**src/rtl/conv_window_sched_pkg.sv**
```systemverilog
// Shared types and default geometry for the convolution window scheduler.
package conv_window_sched_pkg;

  typedef enum logic [1:0] {
    S_IDLE  = 2'd0,
    S_RUN   = 2'd1,
    S_DRAIN = 2'd2,
    S_DONE  = 2'd3
  } state_t;

  localparam int KERNEL_DEF = 3;
  localparam int IMG_W_DEF  = 8;
  localparam int IMG_H_DEF  = 8;
  localparam int LAT_DEF    = 2;
  localparam int CW_DEF     = 8;

  // Output map side for stride 1, no padding.
  function automatic int out_dim(input int img, input int kernel);
    return img - kernel + 1;
  endfunction

endpackage

```
**src/rtl/conv_window_sched_win_counter.sv**
```systemverilog
// Row-major window origin counter; wraps to (0,0) after the last window.
module conv_window_sched_win_counter #(
  parameter int CW    = 8,
  parameter int OUT_W = 6,
  parameter int OUT_H = 6
) (
  input  logic          clk,
  input  logic          rst,
  input  logic          clr,
  input  logic          inc,
  output logic [CW-1:0] row,
  output logic [CW-1:0] col,
  output logic          last
);

  localparam logic [CW-1:0] COL_MAX = CW'(OUT_W - 1);
  localparam logic [CW-1:0] ROW_MAX = CW'(OUT_H - 1);
  localparam logic [CW-1:0] ONE     = CW'(1);

  assign last = (row == ROW_MAX) && (col == COL_MAX);

  always_ff @(posedge clk or posedge rst) begin
    if (rst) begin
      row <= '0;
      col <= '0;
    end else if (clr) begin
      row <= '0;
      col <= '0;
    end else if (inc) begin
      if (col == COL_MAX) begin
        col <= '0;
        row <= (row == ROW_MAX) ? '0 : row + ONE;
      end else begin
        col <= col + ONE;
      end
    end
  end

endmodule

```
**src/rtl/conv_window_sched.sv**
```systemverilog
// Window scheduler for one ConvLayer_calc datapath over an IMG_H x IMG_W map.
// Define CONV_SCHED_STALL_EN to add win_valid gating of window issue.
//
// state   | meaning
// S_IDLE  | waiting for start
// S_RUN   | issuing windows (calc_en)
// S_DRAIN | all windows issued, collecting en_out returns
// S_DONE  | one-cycle done pulse
module conv_window_sched
  import conv_window_sched_pkg::*;
#(
  parameter int KERNEL = KERNEL_DEF,
  parameter int IMG_W  = IMG_W_DEF,
  parameter int IMG_H  = IMG_H_DEF,
  parameter int LAT    = LAT_DEF,
  parameter int CW     = CW_DEF
) (
  input  logic            clk,
  input  logic            rst,
  input  logic            start,
`ifdef CONV_SCHED_STALL_EN
  input  logic            win_valid,
`endif
  output logic [CW-1:0]   win_row,
  output logic [CW-1:0]   win_col,
  output logic            calc_en,
  input  logic            calc_en_out,
  output logic            out_wr,
  output logic [2*CW-1:0] out_addr,
  output logic            busy,
  output logic            done,
  output logic            err
);

  localparam int OUT_W = out_dim(IMG_W, KERNEL);
  localparam int OUT_H = out_dim(IMG_H, KERNEL);
  localparam int NWIN  = OUT_W * OUT_H;
  localparam int TW    = $clog2(LAT + 3);

  localparam logic [2*CW-1:0] NWIN_V   = (2*CW)'(NWIN);
  localparam logic [2*CW-1:0] ONE_W    = (2*CW)'(1);
  localparam logic [TW-1:0]   TMO_LOAD = TW'(LAT + 2);
  localparam logic [TW-1:0]   TMO_ONE  = TW'(1);

  if (longint'(NWIN) >= (longint'(1) << (2*CW))) begin : g_nwin_check
    $error("conv_window_sched: NWIN does not fit in 2*CW bits");
  end

  state_t          state;
  logic            run_q;
  logic [2*CW-1:0] issued;
  logic [2*CW-1:0] ret;
  logic [2*CW-1:0] ret_next;
  logic [TW-1:0]   tmo;
  logic            last;
  logic            issue;
  logic            ret_ok;
  logic            spurious;

`ifdef CONV_SCHED_STALL_EN
  assign issue = run_q & win_valid;
`else
  assign issue = run_q;
`endif

  assign calc_en  = issue;
  // A return is only legal while a window is outstanding; anything else is flagged.
  assign ret_ok   = calc_en_out & busy & (issued != ret);
  assign spurious = calc_en_out & ~ret_ok;
  assign ret_next = ret + (ret_ok ? ONE_W : '0);
  assign out_wr   = ret_ok;
  assign out_addr = ret;

  conv_window_sched_win_counter #(
    .CW    (CW),
    .OUT_W (OUT_W),
    .OUT_H (OUT_H)
  ) u_win_counter (
    .clk  (clk),
    .rst  (rst),
    .clr  ((state == S_IDLE) && start),
    .inc  (issue),
    .row  (win_row),
    .col  (win_col),
    .last (last)
  );

  always_ff @(posedge clk or posedge rst) begin
    if (rst) begin
      state  <= S_IDLE;
      run_q  <= 1'b0;
      busy   <= 1'b0;
      done   <= 1'b0;
      err    <= 1'b0;
      issued <= '0;
      ret    <= '0;
      tmo    <= '0;
    end else begin
      if (issue) issued <= issued + ONE_W;
      if (ret_ok) ret <= ret_next;
      if (spurious) err <= 1'b1;
      case (state)
        S_IDLE: begin
          if (start) begin
            state  <= S_RUN;
            run_q  <= 1'b1;
            busy   <= 1'b1;
            issued <= '0;
            ret    <= '0;
            err    <= 1'b0;
          end
        end
        S_RUN: begin
          if (issue && last) begin
            state <= S_DRAIN;
            run_q <= 1'b0;
            tmo   <= TMO_LOAD;
          end
        end
        S_DRAIN: begin
          // The timeout down-counter restarts on every return.
          if (ret_next == NWIN_V) begin
            state <= S_DONE;
            busy  <= 1'b0;
            done  <= 1'b1;
          end else if (ret_ok) begin
            tmo <= TMO_LOAD;
          end else if (tmo == TMO_ONE) begin
            err   <= 1'b1;
            state <= S_DONE;
            busy  <= 1'b0;
            done  <= 1'b1;
          end else begin
            tmo <= tmo - TMO_ONE;
          end
        end
        S_DONE: begin
          done  <= 1'b0;
          state <= S_IDLE;
        end
        default: state <= S_IDLE;
      endcase
    end
  end

endmodule

```
**config.mk**
```make
export PLATFORM = ihp-sg13g2
export DESIGN_NAME = conv_window_sched
export DESIGN_NICKNAME = d
export VERILOG_FILES = /design/src/rtl/conv_window_sched_pkg.sv /design/src/rtl/conv_window_sched_win_counter.sv /design/src/rtl/conv_window_sched.sv
export SDC_FILE = /design/constraint.sdc
export NUM_CORES = 1
export LEC_CHECK = 0
export BUFFER_PORTS_ARGS = -buffer_cell sg13g2_buf_4
export CAP_MARGIN = 10
export CORE_ASPECT_RATIO = 2
export CORE_MARGIN = 25
export CORE_UTILIZATION = 55
export CTS_CLUSTER_DIAMETER = 100
export DETAILED_ROUTE_END_ITERATION = 7
export HOLD_SLACK_MARGIN = 0.03
export PLACE_DENSITY_LB_ADDON = 0.08
export SYNTH_ARGS = -nofsm -noshare
export SYNTH_HDL_FRONTEND = slang
export SYNTH_SLANG_ARGS = --single-unit
```
**constraint.sdc**
```tcl
create_clock -name clk -period 4.6 [get_ports clk]
set_clock_uncertainty 0.1 [all_clocks]
set_input_delay 0.69 -clock clk [delete_from_list [all_inputs] [get_ports clk]]
set_output_delay 0.69 -clock clk [all_outputs]
set_load 0.1 [all_outputs]
```
# Word level (Yosys, flattened, before mapping)

Index checks and enable logic that the tools add are counted.

Bits in registers: 57
Bits of input ports: 4
Output and inout bits: 37

Add/subtract/negate cells: 5
Equality and inequality tests: 14
Muxes and demuxes: 42
Bitwise operators: 4
Reduce and logical (&&, ||, !) cells: 16

Operators with widths:

| kind                                                               | number |
|---|---|
| 16-bit 2-to-1 mux                                                  | 6 |
| 8-bit 2-to-1 mux                                                   | 7 |
| 16-bit by 1-bit adder with 16-bit output                           | 1 |
| 16-bit by 1-bit adder with 16-bit output, second input constant    | 1 |
| 8-bit by 1-bit adder with 8-bit output, second input constant      | 2 |
| 16-bit by 6-bit == test with 1-bit output, second input constant   | 1 |
| 8-bit by 3-bit == test with 1-bit output, second input constant    | 2 |
| 16-bit inequality test                                             | 1 |
| 1-bit 2-to-1 mux                                                   | 14 |
| 3-bit 2-to-1 mux                                                   | 4 |
| 4-bit AND reduction                                                | 3 |
| 2-bit nonzero test                                                 | 6 |
| 2-bit 2-to-1 mux                                                   | 5 |
| 3-bit inequality test, second input constant                       | 3 |
| 1-bit case mux with 2 select lines                                 | 4 |
| 2-bit case mux with 4 select lines                                 | 1 |
| 2-bit inequality test, second input constant                       | 3 |
| 3-bit case mux with 2 select lines                                 | 1 |
| 3-bit AND reduction                                                | 2 |
| 2-bit == test, second input constant                               | 2 |
| 1-bit AND                                                          | 3 |
| 3-bit by 1-bit == test with 1-bit output, second input constant    | 1 |
| 1-bit logical AND                                                  | 3 |
| 3-bit by 1-bit subtractor with 3-bit output, second input constant | 1 |
| other kinds (4)                                                    | 4 |

# Depth between registers and ports, before layout

Gate-level depths: netlist of run 1.

Depth after elaboration: 9
Mapped depth: 8
Gate-level depth less buffers: 7

# Modules after synthesis

From an unflattened synthesis of run 1, not the netlist that was laid out.

Cell total of the unflattened synthesis: 344
Area, all modules: 5693.6 µm²

Modules (own cells, without submodules):

| module                        | times used | cells an instance | area an instance (µm²) | sequential area each (µm²) |
|---|---|---|---|---|
| conv_window_sched             | 1          | 253               | 4144.1                 | 2008.5 |
| conv_window_sched_win_counter | 1          | 91                | 1549.5                 | 783.8 |

# Least setup slack after synthesis of run 1

OpenSTA, ideal clock, no wires.

Path type: register to output
Start: register ret[7], in the netlist out_addr[7]
End: output port out_wr
Arrival: 1.441 ns
Data required time: 3.810 ns
Slack: 2.369 ns
Cell stages (with the launch flop): 7
Path buffers: 1
Cell sequence: dfrbpq_1 > xor2_1 > nor4_1 > nand4_1 > buf_1 > nand2_2 > inv_1

Longest elaborated chain between the ends: 2

Ends and longest elaborated chain:

| what                   | line                     | RTL |
|---|---|---|
| start, declared        | conv_window_sched.sv:52  | `logic [2*CW-1:0] ret;` |
| start signal, assigned | conv_window_sched.sv:100 | `if (ret_ok) ret <= ret_next;` |
| 16-bit inequality test | conv_window_sched.sv:68  | `assign ret_ok = calc_en_out & busy & (issued != ret);` |
| 1-bit AND              | conv_window_sched.sv:68  |  |
| end, declared          | conv_window_sched.sv:28  | `output logic out_wr,` |

No other way between the ends.

# Worst setup path after layout of run 1

Start: register ret[0], in the netlist out_addr[0]
End: output port out_wr

The elaborated chain is that of the path after synthesis.

==> flow_summary.json, run 1 <==
{
  "num_tap_cells": 0,
  "slowest_stage": "dfrbpq_1",
  "critPathCaptureType": "primary output",
  "grt_max_degree": 17,
  "setup_viol": 0,
  "hold_path_startpoint": "err",
  "n_fill_cell": 480,
  "power_switching_uw": 689,
  "final_hold_viol_count": 0,
  "reg2reg_setup_slack_ns": 2.77,
  "r2r-end": "tmo[2]",
  "max_cap_viol_count": 0,
  "worstMarginPinSlew_ns": 0.472,
  "postCtsSetupBuffers": 0,
  "clockPowerShare": 0.318,
  "yosys_warnings": 1,
  "path_cells": "xor2_1 -> nor4_1 -> nand4_1 -> nand2_2 -> inv_1 -> buf_4",
  "setup_tns_ns": 0,
  "drc": 0,
  "final_layout_size_suffix_gt1_frac": 0.149,
  "hold_class": "flop to flop",
  "cp.arrival_ns": 1.47,
  "die_w_um": 121,
  "multi_input_area_mm2": 0.00257,
  "vias": 2525,
  "gp_congestion": 0.551,
  "p_per_area_mw_per_mm2": 320,
  "cp_slowest_stage_delay_ns": 0.27,
  "cp_max_fo": 8,
  "synth.top_cell.area_share": 0.500,
  "synth-seq-area-share": 0.500,
  "vdd_drop_max_mv": 1.92,
  "min_period_ns": 2.26,
  "syn_area_per_cell_um2": 16.7,
  "synth-seq-cells": 57,
  "timing.rr.start": "u_win_counter.col[4]",
  "num_rows": 37,
  "cts_root_buffer": "buf_8",
  "dr_wl_metal4_um": 486,
  "outcome": "finished with violations",
  "combPwrFrac": 0.254,
  "layout_commonest_cell": "dfrbpq_1",
  "avgViaCountPerCell": 6.17,
  "initial_core_util": 0.566,
  "synth_top_area_cell": "dfrbpq_1",
  "grt_pass1_vias": 2528,
  "h-tree-depth": 4,
  "cts.sinks": 57,
  "gr-total-overflow": 0,
  "clockBufferDepth": 2,
  "slew_violations": 0,
  "dr.pass1.iters": 4,
  "grtUsageTotal": 0.0695,
  "path_buf_inv": 2,
  "wl_per_cell_um": 26.0,
  "worstPathRequired_ns": 3.81,
  "ff2ff_path_depth": 6,
  "p_sw_frac": 0.308,
  "boundaryPins": 41,
  "cts_resized": 0,
  "max_slew_margin": 0.812,
  "finalPower_mw": 2.23,
  "wl_metal3_um": 3910,
  "netlist_instances": 335,
  "synth_nets": 339,
  "drtIter0Drc": 178,
  "antenna_found_initial": 0,
  "area_growth_syn_to_layout_pct": 25.1,
  "core_mm2": 0.00987,
  "tritoncts": "done",
  "insertion_delay_ns": 0.29,
  "ant_nets": 0,
  "path_clk_slew_ns": 0.03,
  "whs_endpoint": "err",
  "synth.distinct_cells": 29,
  "critPathLaunch": "out_addr[0]",
  "synthTopCellsByArea": "dfrbpq_1 (50%), xor2_1 (9.4%), nor2_1 (7.0%)",
  "num_antenna_cells": 0,
  "final_cell_mix": "dfrbpq_1 (57), nor2_1 (54), buf_4 (40)",
  "setup_ws_ns": 2.34,
  "post-place-ws_ns": 2.49,
  "wl_um": 10600,
  "metal2_length_um": 6240,
  "critPathTopFamily": "simple AND/OR/NAND/NOR gates",
  "grt_pass1_wl_um": 17000,
  "num-nets-final": 408,
  "pwr-share-seq": 0.428,
  "die_h_um": 193,
  "numCtsBuffers": 17,
  "portBuffers": 40,
  "violations": "max-fanout violations",
  "fmax_mhz": 442,
  "p_int_mw": 1.55,
  "fin_crit_sh": 0.492,
  "p_leak_nw": 229,
  "worstSetupPathType": "flop to primary output",
  "seqCellArea_mm2": 0.00279,
  "syn_area_mm2": 0.00558,
  "worstHoldPathCells": 2,
  "worstSetupStartpointType": "flop",
  "hpwl_um": 8410,
  "die_area_mm2": 0.0233,
  "drv_fanout": 1,
  "rsz0062_at_grt": "no",
  "cts_hold_buffers": 0
}
==> routing by layer <==
| metal | GRT usage | part of all wire | up-vias |
|---|---|---|---|
| Metal5 | 0 | 0.0011 | - |
| Metal2 | 0.201 | 0.59 | 1131 |
| Metal1 | - | - | 1319 |
| Metal4 | 0 | 0.046 | 2 |
| Metal3 | 0.0892 | 0.37 | 73 |
==> per-stage QoR <==
step | hold WS (ns) | utilization | cell area, um2 | std cells
after floorplan | 0.196 | - | 5580 | 335
after global placement | 0.214 | 0.628 | 6200 | 385
after detailed placement | 0.217 | 0.628 | 6200 | 385
after CTS | 0.226 | 0.708 | 6990 | 409
after global routing | 0.252 | 0.708 | 6990 | 409
final | 0.218 | 0.708 | 6990 | 409
==> area by class of cell <==
type	instances	share of cell area
clock inverter	7	0.00545
timing repair buffer	62	0.106
sequential	57	0.400
multi-input combinational	249	0.368
inverter	17	0.0132
clock buffer	17	0.107
==> state kept, by name (all words and copies together) (netlist names) <==
| signal | flops |
|---|---|
| u_win_counter.row | 8 |
| issued | 16 |
| tmo | 3 |
| busy | 1 |
| done | 1 |
| u_win_counter.col | 8 |
| out_addr | 16 |
| state | 2 |
| err | 1 |
| calc_en | 1 |
==> worst reg2reg max path: cells and delay by family, from the launching register on <==
family / cells / stage delay [ns]
AO/OA/AOI/OAI: 1 / 0.05
flip-flops: 1 / 0.23
AND/OR/NAND/NOR: 5 / 1.34
==> cell usage after synthesis <==
master and n:
or2_1 2, nor2_1 54, xnor2_1 18, and3_1 3
nand4_1 17, nand3b_1 2, a21o_1 6, a22oi_1 3
nand2b_1 5, xor2_1 36, nor4_1 8, buf_2 1
and4_2 1, nand2_2 1, and4_1 2, nor3_2 2
or4_1 5, a21oi_1 13, inv_1 17, nand2_1 21
nor3_1 5, dfrbpq_1 57, nor2b_1 10, buf_1 10
buf_16 1, and2_1 8, or3_1 1, o21ai_1 9
nand3_1 17
==> power groups by stage <==
stage	logic (mW)	clock network, mW	registers [mW]
global route	0.605	0.741	0.975
floorplan	0.183	0	1.19
global placement	0.565	0	0.957
CTS	0.574	0.719	0.956
detailed placement	0.571	0	0.959
finish	0.567	0.711	0.957
==> worst max-delay path by stage <==
| stage | end | slack, ns | cells after the start |
|---|---|---|---|
| 5_1_grt | out_wr | 2.26 | 6 |
| 4_1_cts | out_wr | 2.37 | 6 |
| 3_5_place_dp | out_wr | 2.49 | 5 |
| 2_1_floorplan | out_wr | 2.37 | 6 |
| 3_3_place_gp | out_wr | 2.49 | 5 |
| 6_report | out_wr | 2.34 | 6 |
==> kinds of logic after synthesis <==
group | count (synthesis) | share of synthesized area
and+or+nand+nor | 164 | 0.265
buffers and inverters | 29 | 0.0393
AOI/OAI and AO/OA | 31 | 0.0552
DFF | 57 | 0.500
xor gates and xnor gates | 54 | 0.140
No activity file was read; power rests on OpenSTA's default activity.
==> inputs of run 2 (changes only) <==
clock period = 2.3 ns   (was 4.6 ns; I/O delays follow)
==> flow_summary.json, run 2 (synthesized netlist as in run 1, its figures left out) <==
{
  "final_layout_size_suffix_gt1_frac": 0.147,
  "tritoncts": "done",
  "h-tree-depth": 4,
  "critPathCaptureType": "primary output",
  "p_leak_nw": 230,
  "num_tap_cells": 0,
  "postCtsSetupBuffers": 0,
  "cts.sinks": 57,
  "slowest_stage": "dfrbpq_1",
  "antenna_found_initial": 0,
  "setup_viol": 0,
  "cp_max_fo": 8,
  "numCtsBuffers": 17,
  "fmax_mhz": 541,
  "violations": "max-fanout violations",
  "die_h_um": 193,
  "grtUsageTotal": 0.0704,
  "multi_input_area_mm2": 0.00257,
  "wl_per_cell_um": 26.7,
  "setup_tns_ns": 0,
  "wl_metal3_um": 3860,
  "metal2_length_um": 6690,
  "wl_um": 11100,
  "cp_slowest_stage_delay_ns": 0.29,
  "worstSetupPathType": "flop to primary output",
  "grt_pass1_wl_um": 17200,
  "final_hold_viol_count": 0,
  "grt_max_degree": 17,
  "worstMarginPinSlew_ns": 0.397,
  "setup_ws_ns": 0.451,
  "cts_hold_buffers": 0,
  "hpwl_um": 8670,
  "max_slew_margin": 0.842,
  "portBuffers": 40,
  "worstSetupStartpointType": "flop",
  "n_fill_cell": 452,
  "rsz0062_at_grt": "no",
  "post-place-ws_ns": 0.556,
  "dr_wl_metal4_um": 547,
  "grt_pass1_vias": 2511,
  "initial_core_util": 0.566,
  "num_rows": 37,
  "hold_class": "primary input to flop",
  "drv_fanout": 1,
  "dr.pass1.iters": 4,
  "num-nets-final": 414,
  "worstPathRequired_ns": 1.86,
  "seqCellArea_mm2": 0.00279,
  "fin_crit_sh": 0.804,
  "drtIter0Drc": 166,
  "vdd_drop_max_mv": 8.40,
  "path_buf_inv": 2,
  "min_period_ns": 1.85,
  "critPathTopFamily": "simple AND/OR/NAND/NOR gates",
  "die_w_um": 121,
  "p_per_area_mw_per_mm2": 638,
  "cts_root_buffer": "buf_8",
  "path_clk_slew_ns": 0.03,
  "finalPower_mw": 4.49,
  "area_growth_syn_to_layout_pct": 25.9,
  "core_mm2": 0.00987,
  "vias": 2558,
  "layout_commonest_cell": "dfrbpq_1",
  "boundaryPins": 41,
  "ant_nets": 0,
  "outcome": "finished with violations",
  "slew_violations": 0,
  "num_antenna_cells": 0,
  "die_area_mm2": 0.0233,
  "dpl_cell_area_mm2": 0.00624,
  "stdcell_area_mm2": 0.00703,
  "cts_resized": 0,
  "insertion_delay_ns": 0.29,
  "gp_congestion": 0.555,
  "path_cells": "xor2_1 -> nor4_1 -> nand4_1 -> nand2_2 -> inv_1 -> buf_4",
  "gr-total-overflow": 0,
  "holdWs_ns": 0.177,
  "max_cap_viol_count": 0,
  "cp.arrival_ns": 1.40,
  "avgViaCountPerCell": 6.16,
  "final_cell_mix": "dfrbpq_1 (57), nor2_1 (54), buf_4 (40)",
  "drc": 0,
  "clockBufferDepth": 2
}
## run 2: changes by cell type in the layout (fill, tap and decap cells not counted), sizes merged
cell / previous run / this run
buf: 79 / 85
## run 2: stage by stage
| stage | utilization | instances |
|---|---|---|
| final | 0.712 | 415 |
| after floorplan | - | 335 |
| after detailed placement | 0.632 | 391 |
| after global routing | 0.712 | 415 |
| after CTS | 0.712 | 415 |
| after global placement | 0.632 | 391 |
## run 2: layer usage
| layer | GRT usage | up-vias | part of all wire |
|---|---|---|---|
| Metal1 | - | 1330 | - |
| Metal3 | 0.0874 | 76 | 0.35 |
| Metal2 | 0.207 | 1152 | 0.60 |
| Metal5 | 0 | - | 0 |
| Metal4 | 0 | 0 | 0.049 |
## run 2: where the power goes
part / internal (mW) / switching, mW
registers: 1.68 / 0.239
logic: 0.369 / 0.783
clock network: 1.05 / 0.372
## run 2: final cells by class
type	instances	area share
clock inverters	7	0.00542
clock buffers	17	0.107
flip-flops and latches	57	0.397
repair buffers	68	0.112
multi-input cells	249	0.366
inverters	17	0.0132
## run 2: worst paths after layout
| check | start | end | slack (ns) | depth (start not counted) |
|---|---|---|---|---|
| worst max-delay path | out_addr[0] | out_wr | 0.45 | 6 |
| worst min-delay path | calc_en_out | err | 0.18 | 3 |
| worst max register to register | out_addr[0] | out_addr[11] | 0.55 | 9 |
| worst min register to register | tmo[1] | tmo[1] | 0.23 | 2 |
| max in group asynchronous | rst | u_win_counter.col[5] | 1.27 | 4 |
| min in group asynchronous | rst | u_win_counter.row[1] | 0.31 | 2 |
## run 2: worst register-to-register path: cells and delay by family (launching register included)
kind,cells,stage delay (ns)
and+or+nand+nor,4,0.57
AOI/OAI and AO/OA,1,0.07
xor gates and xnor gates,1,0.18
DFF,1,0.29
buffers and inverters,3,0.42
==> inputs of run 3 (changes only) <==
CORE_UTILIZATION = 52   (was 55)
clock period = 1.6 ns   (was 2.3 ns; I/O delays follow)
==> flow_summary.json, run 3 (synthesized netlist as in run 1, its figures left out) <==
{
  "boundaryPins": 41,
  "drtIter0Drc": 186,
  "ff2ff_path_depth": 10,
  "ant_nets": 0,
  "cts_root_buffer": "buf_8",
  "drc": 0,
  "vdd_drop_max_mv": 5.90,
  "die_w_um": 123,
  "multi_input_area_mm2": 0.00262,
  "num_tap_cells": 0,
  "worstHoldPathCells": 3,
  "p_leak_nw": 240,
  "outcome": "finished with violations",
  "violations": "max-fanout violations",
  "layout_commonest_cell": "nor2_1",
  "avgViaCountPerCell": 6.04,
  "rsz0062_at_grt": "yes",
  "reg2reg_setup_slack_ns": 0.09,
  "clockBufferDepth": 2,
  "drv_fanout": 1,
  "seqCellArea_mm2": 0.00283,
  "path_cells": "xor2_1 -> nor4_1 -> nand4_1 -> nand2_2 -> inv_4 -> buf_16",
  "fmax_mhz": 647,
  "path_buf_inv": 2,
  "worstPathRequired_ns": 1.26,
  "hold_class": "primary input to flop",
  "tritoncts": "done",
  "setup_viol": 0,
  "worstMarginPinSlew_ns": 0.216,
  "num_rows": 38,
  "slowest_stage": "dfrbpq_1",
  "die_area_mm2": 0.0242,
  "critPathTopFamily": "simple AND/OR/NAND/NOR gates",
  "hold_path_startpoint": "calc_en_out",
  "grt_pass1_wl_um": 18700,
  "antenna_found_initial": 0,
  "fin_crit_sh": 0.966,
  "r2r-end": "out_addr[12]",
  "grt_pass1_vias": 2678,
  "num_antenna_cells": 0,
  "post-place-ws_ns": 0.0520,
  "cp.arrival_ns": 1.21,
  "min_period_ns": 1.55,
  "finalPower_mw": 6.65,
  "cts.sinks": 57,
  "cp_slowest_stage_delay_ns": 0.23,
  "core_mm2": 0.0104,
  "grt_max_degree": 17,
  "numCtsBuffers": 17,
  "final_hold_viol_count": 0,
  "crit_cells": 6,
  "hpwl_um": 8930,
  "wl_um": 11800,
  "num-nets-final": 440,
  "final_layout_size_suffix_gt1_frac": 0.219,
  "critPathCaptureType": "primary output",
  "setup_ws_ns": 0.0537,
  "grtUsageTotal": 0.0712,
  "initial_core_util": 0.536,
  "h-tree-depth": 4,
  "worstSetupStartpointType": "flop",
  "gr-total-overflow": 0,
  "insertion_delay_ns": 0.29,
  "gp_congestion": 0.494,
  "max_slew_margin": 0.914,
  "slew_violations": 0,
  "cp_max_fo": 5,
  "worstSetupPathType": "flop to primary output",
  "vias": 2708,
  "max_cap_viol_count": 0,
  "p_per_area_mw_per_mm2": 893,
  "path_clk_slew_ns": 0.03,
  "portBuffers": 40,
  "dr.pass1.iters": 4,
  "whs_endpoint": "err",
  "die_h_um": 197,
  "n_fill_cell": 501,
  "wl_per_cell_um": 26.3,
  "timing.rr.start": "issued[4]",
  "final_cell_mix": "nor2_1 (54), buf_1 (52), buf_4 (40)",
  "area_growth_syn_to_layout_pct": 33.2
}
-- run 3: final cells by class --
| type | instances | area share |
|---|---|---|
| Timing Repair Buffer | 94 | 0.142 |
| Sequential cell | 57 | 0.381 |
| Clock buffer | 24 | 0.108 |
| Multi-Input combinational cell | 249 | 0.352 |
| Inverter | 17 | 0.0132 |
| Clock inverter | 7 | 0.00512 |
-- run 3: how the worst max path moves through the flow --
stage / from / end
final: issued[4] / out_wr
after detailed placement: issued[8] / out_addr[11]
after floorplan: u_win_counter.col[6] / u_win_counter.row[7]
after global placement: issued[8] / out_addr[11]
after CTS: out_addr[9] / out_addr[11]
after global routing: issued[6] / out_addr[7]
-- run 3: power by group --
part	switching [mW]	internal [mW]
sequential	0.341	2.44
combinational	1.18	0.572
clock	0.557	1.55
total	2.08	4.56
-- run 3: per-stage QoR --
stage	setup TNS (ns)	instance area (um2)	util	cells	hold slack, ns
final	0	7440	0.715	448	0.0672
after global routing	-0.0596	7440	0.715	448	0.0624
after CTS	0	7310	0.702	438	0.0505
after detailed placement	0	6400	0.615	404	0.214
after global placement	0	6400	0.615	404	0.205
after floorplan	0	5620	-	335	0.196
-- run 3: layer usage --
metal   global-route usage  wire [um]  up-vias  share of wire
Metal3              0.0823       3880       91           0.33
Metal2               0.212       7050     1211           0.60
Metal4             0.00777        839        6          0.071
Metal5                   0         18        -         0.0015
Metal1                   -          -     1400              -
-- run 3: worst register-to-register path, delay by kind of cell (launching register included) --
| family | cells | stage delay (ns) |
|---|---|---|
| DFF | 1 | 0.23 |
| xor gates and xnor gates | 1 | 0.13 |
| buffers and inverters | 4 | 0.33 |
| and+or+nand+nor | 5 | 0.59 |
-- run 3: timing repair --
action,4_1_cts,5_1_grt
hold buffers,0,0
setup endpoints to repair,1,17
pin swaps,2,4
setup buffers,3,12
gates resized for setup,5,7
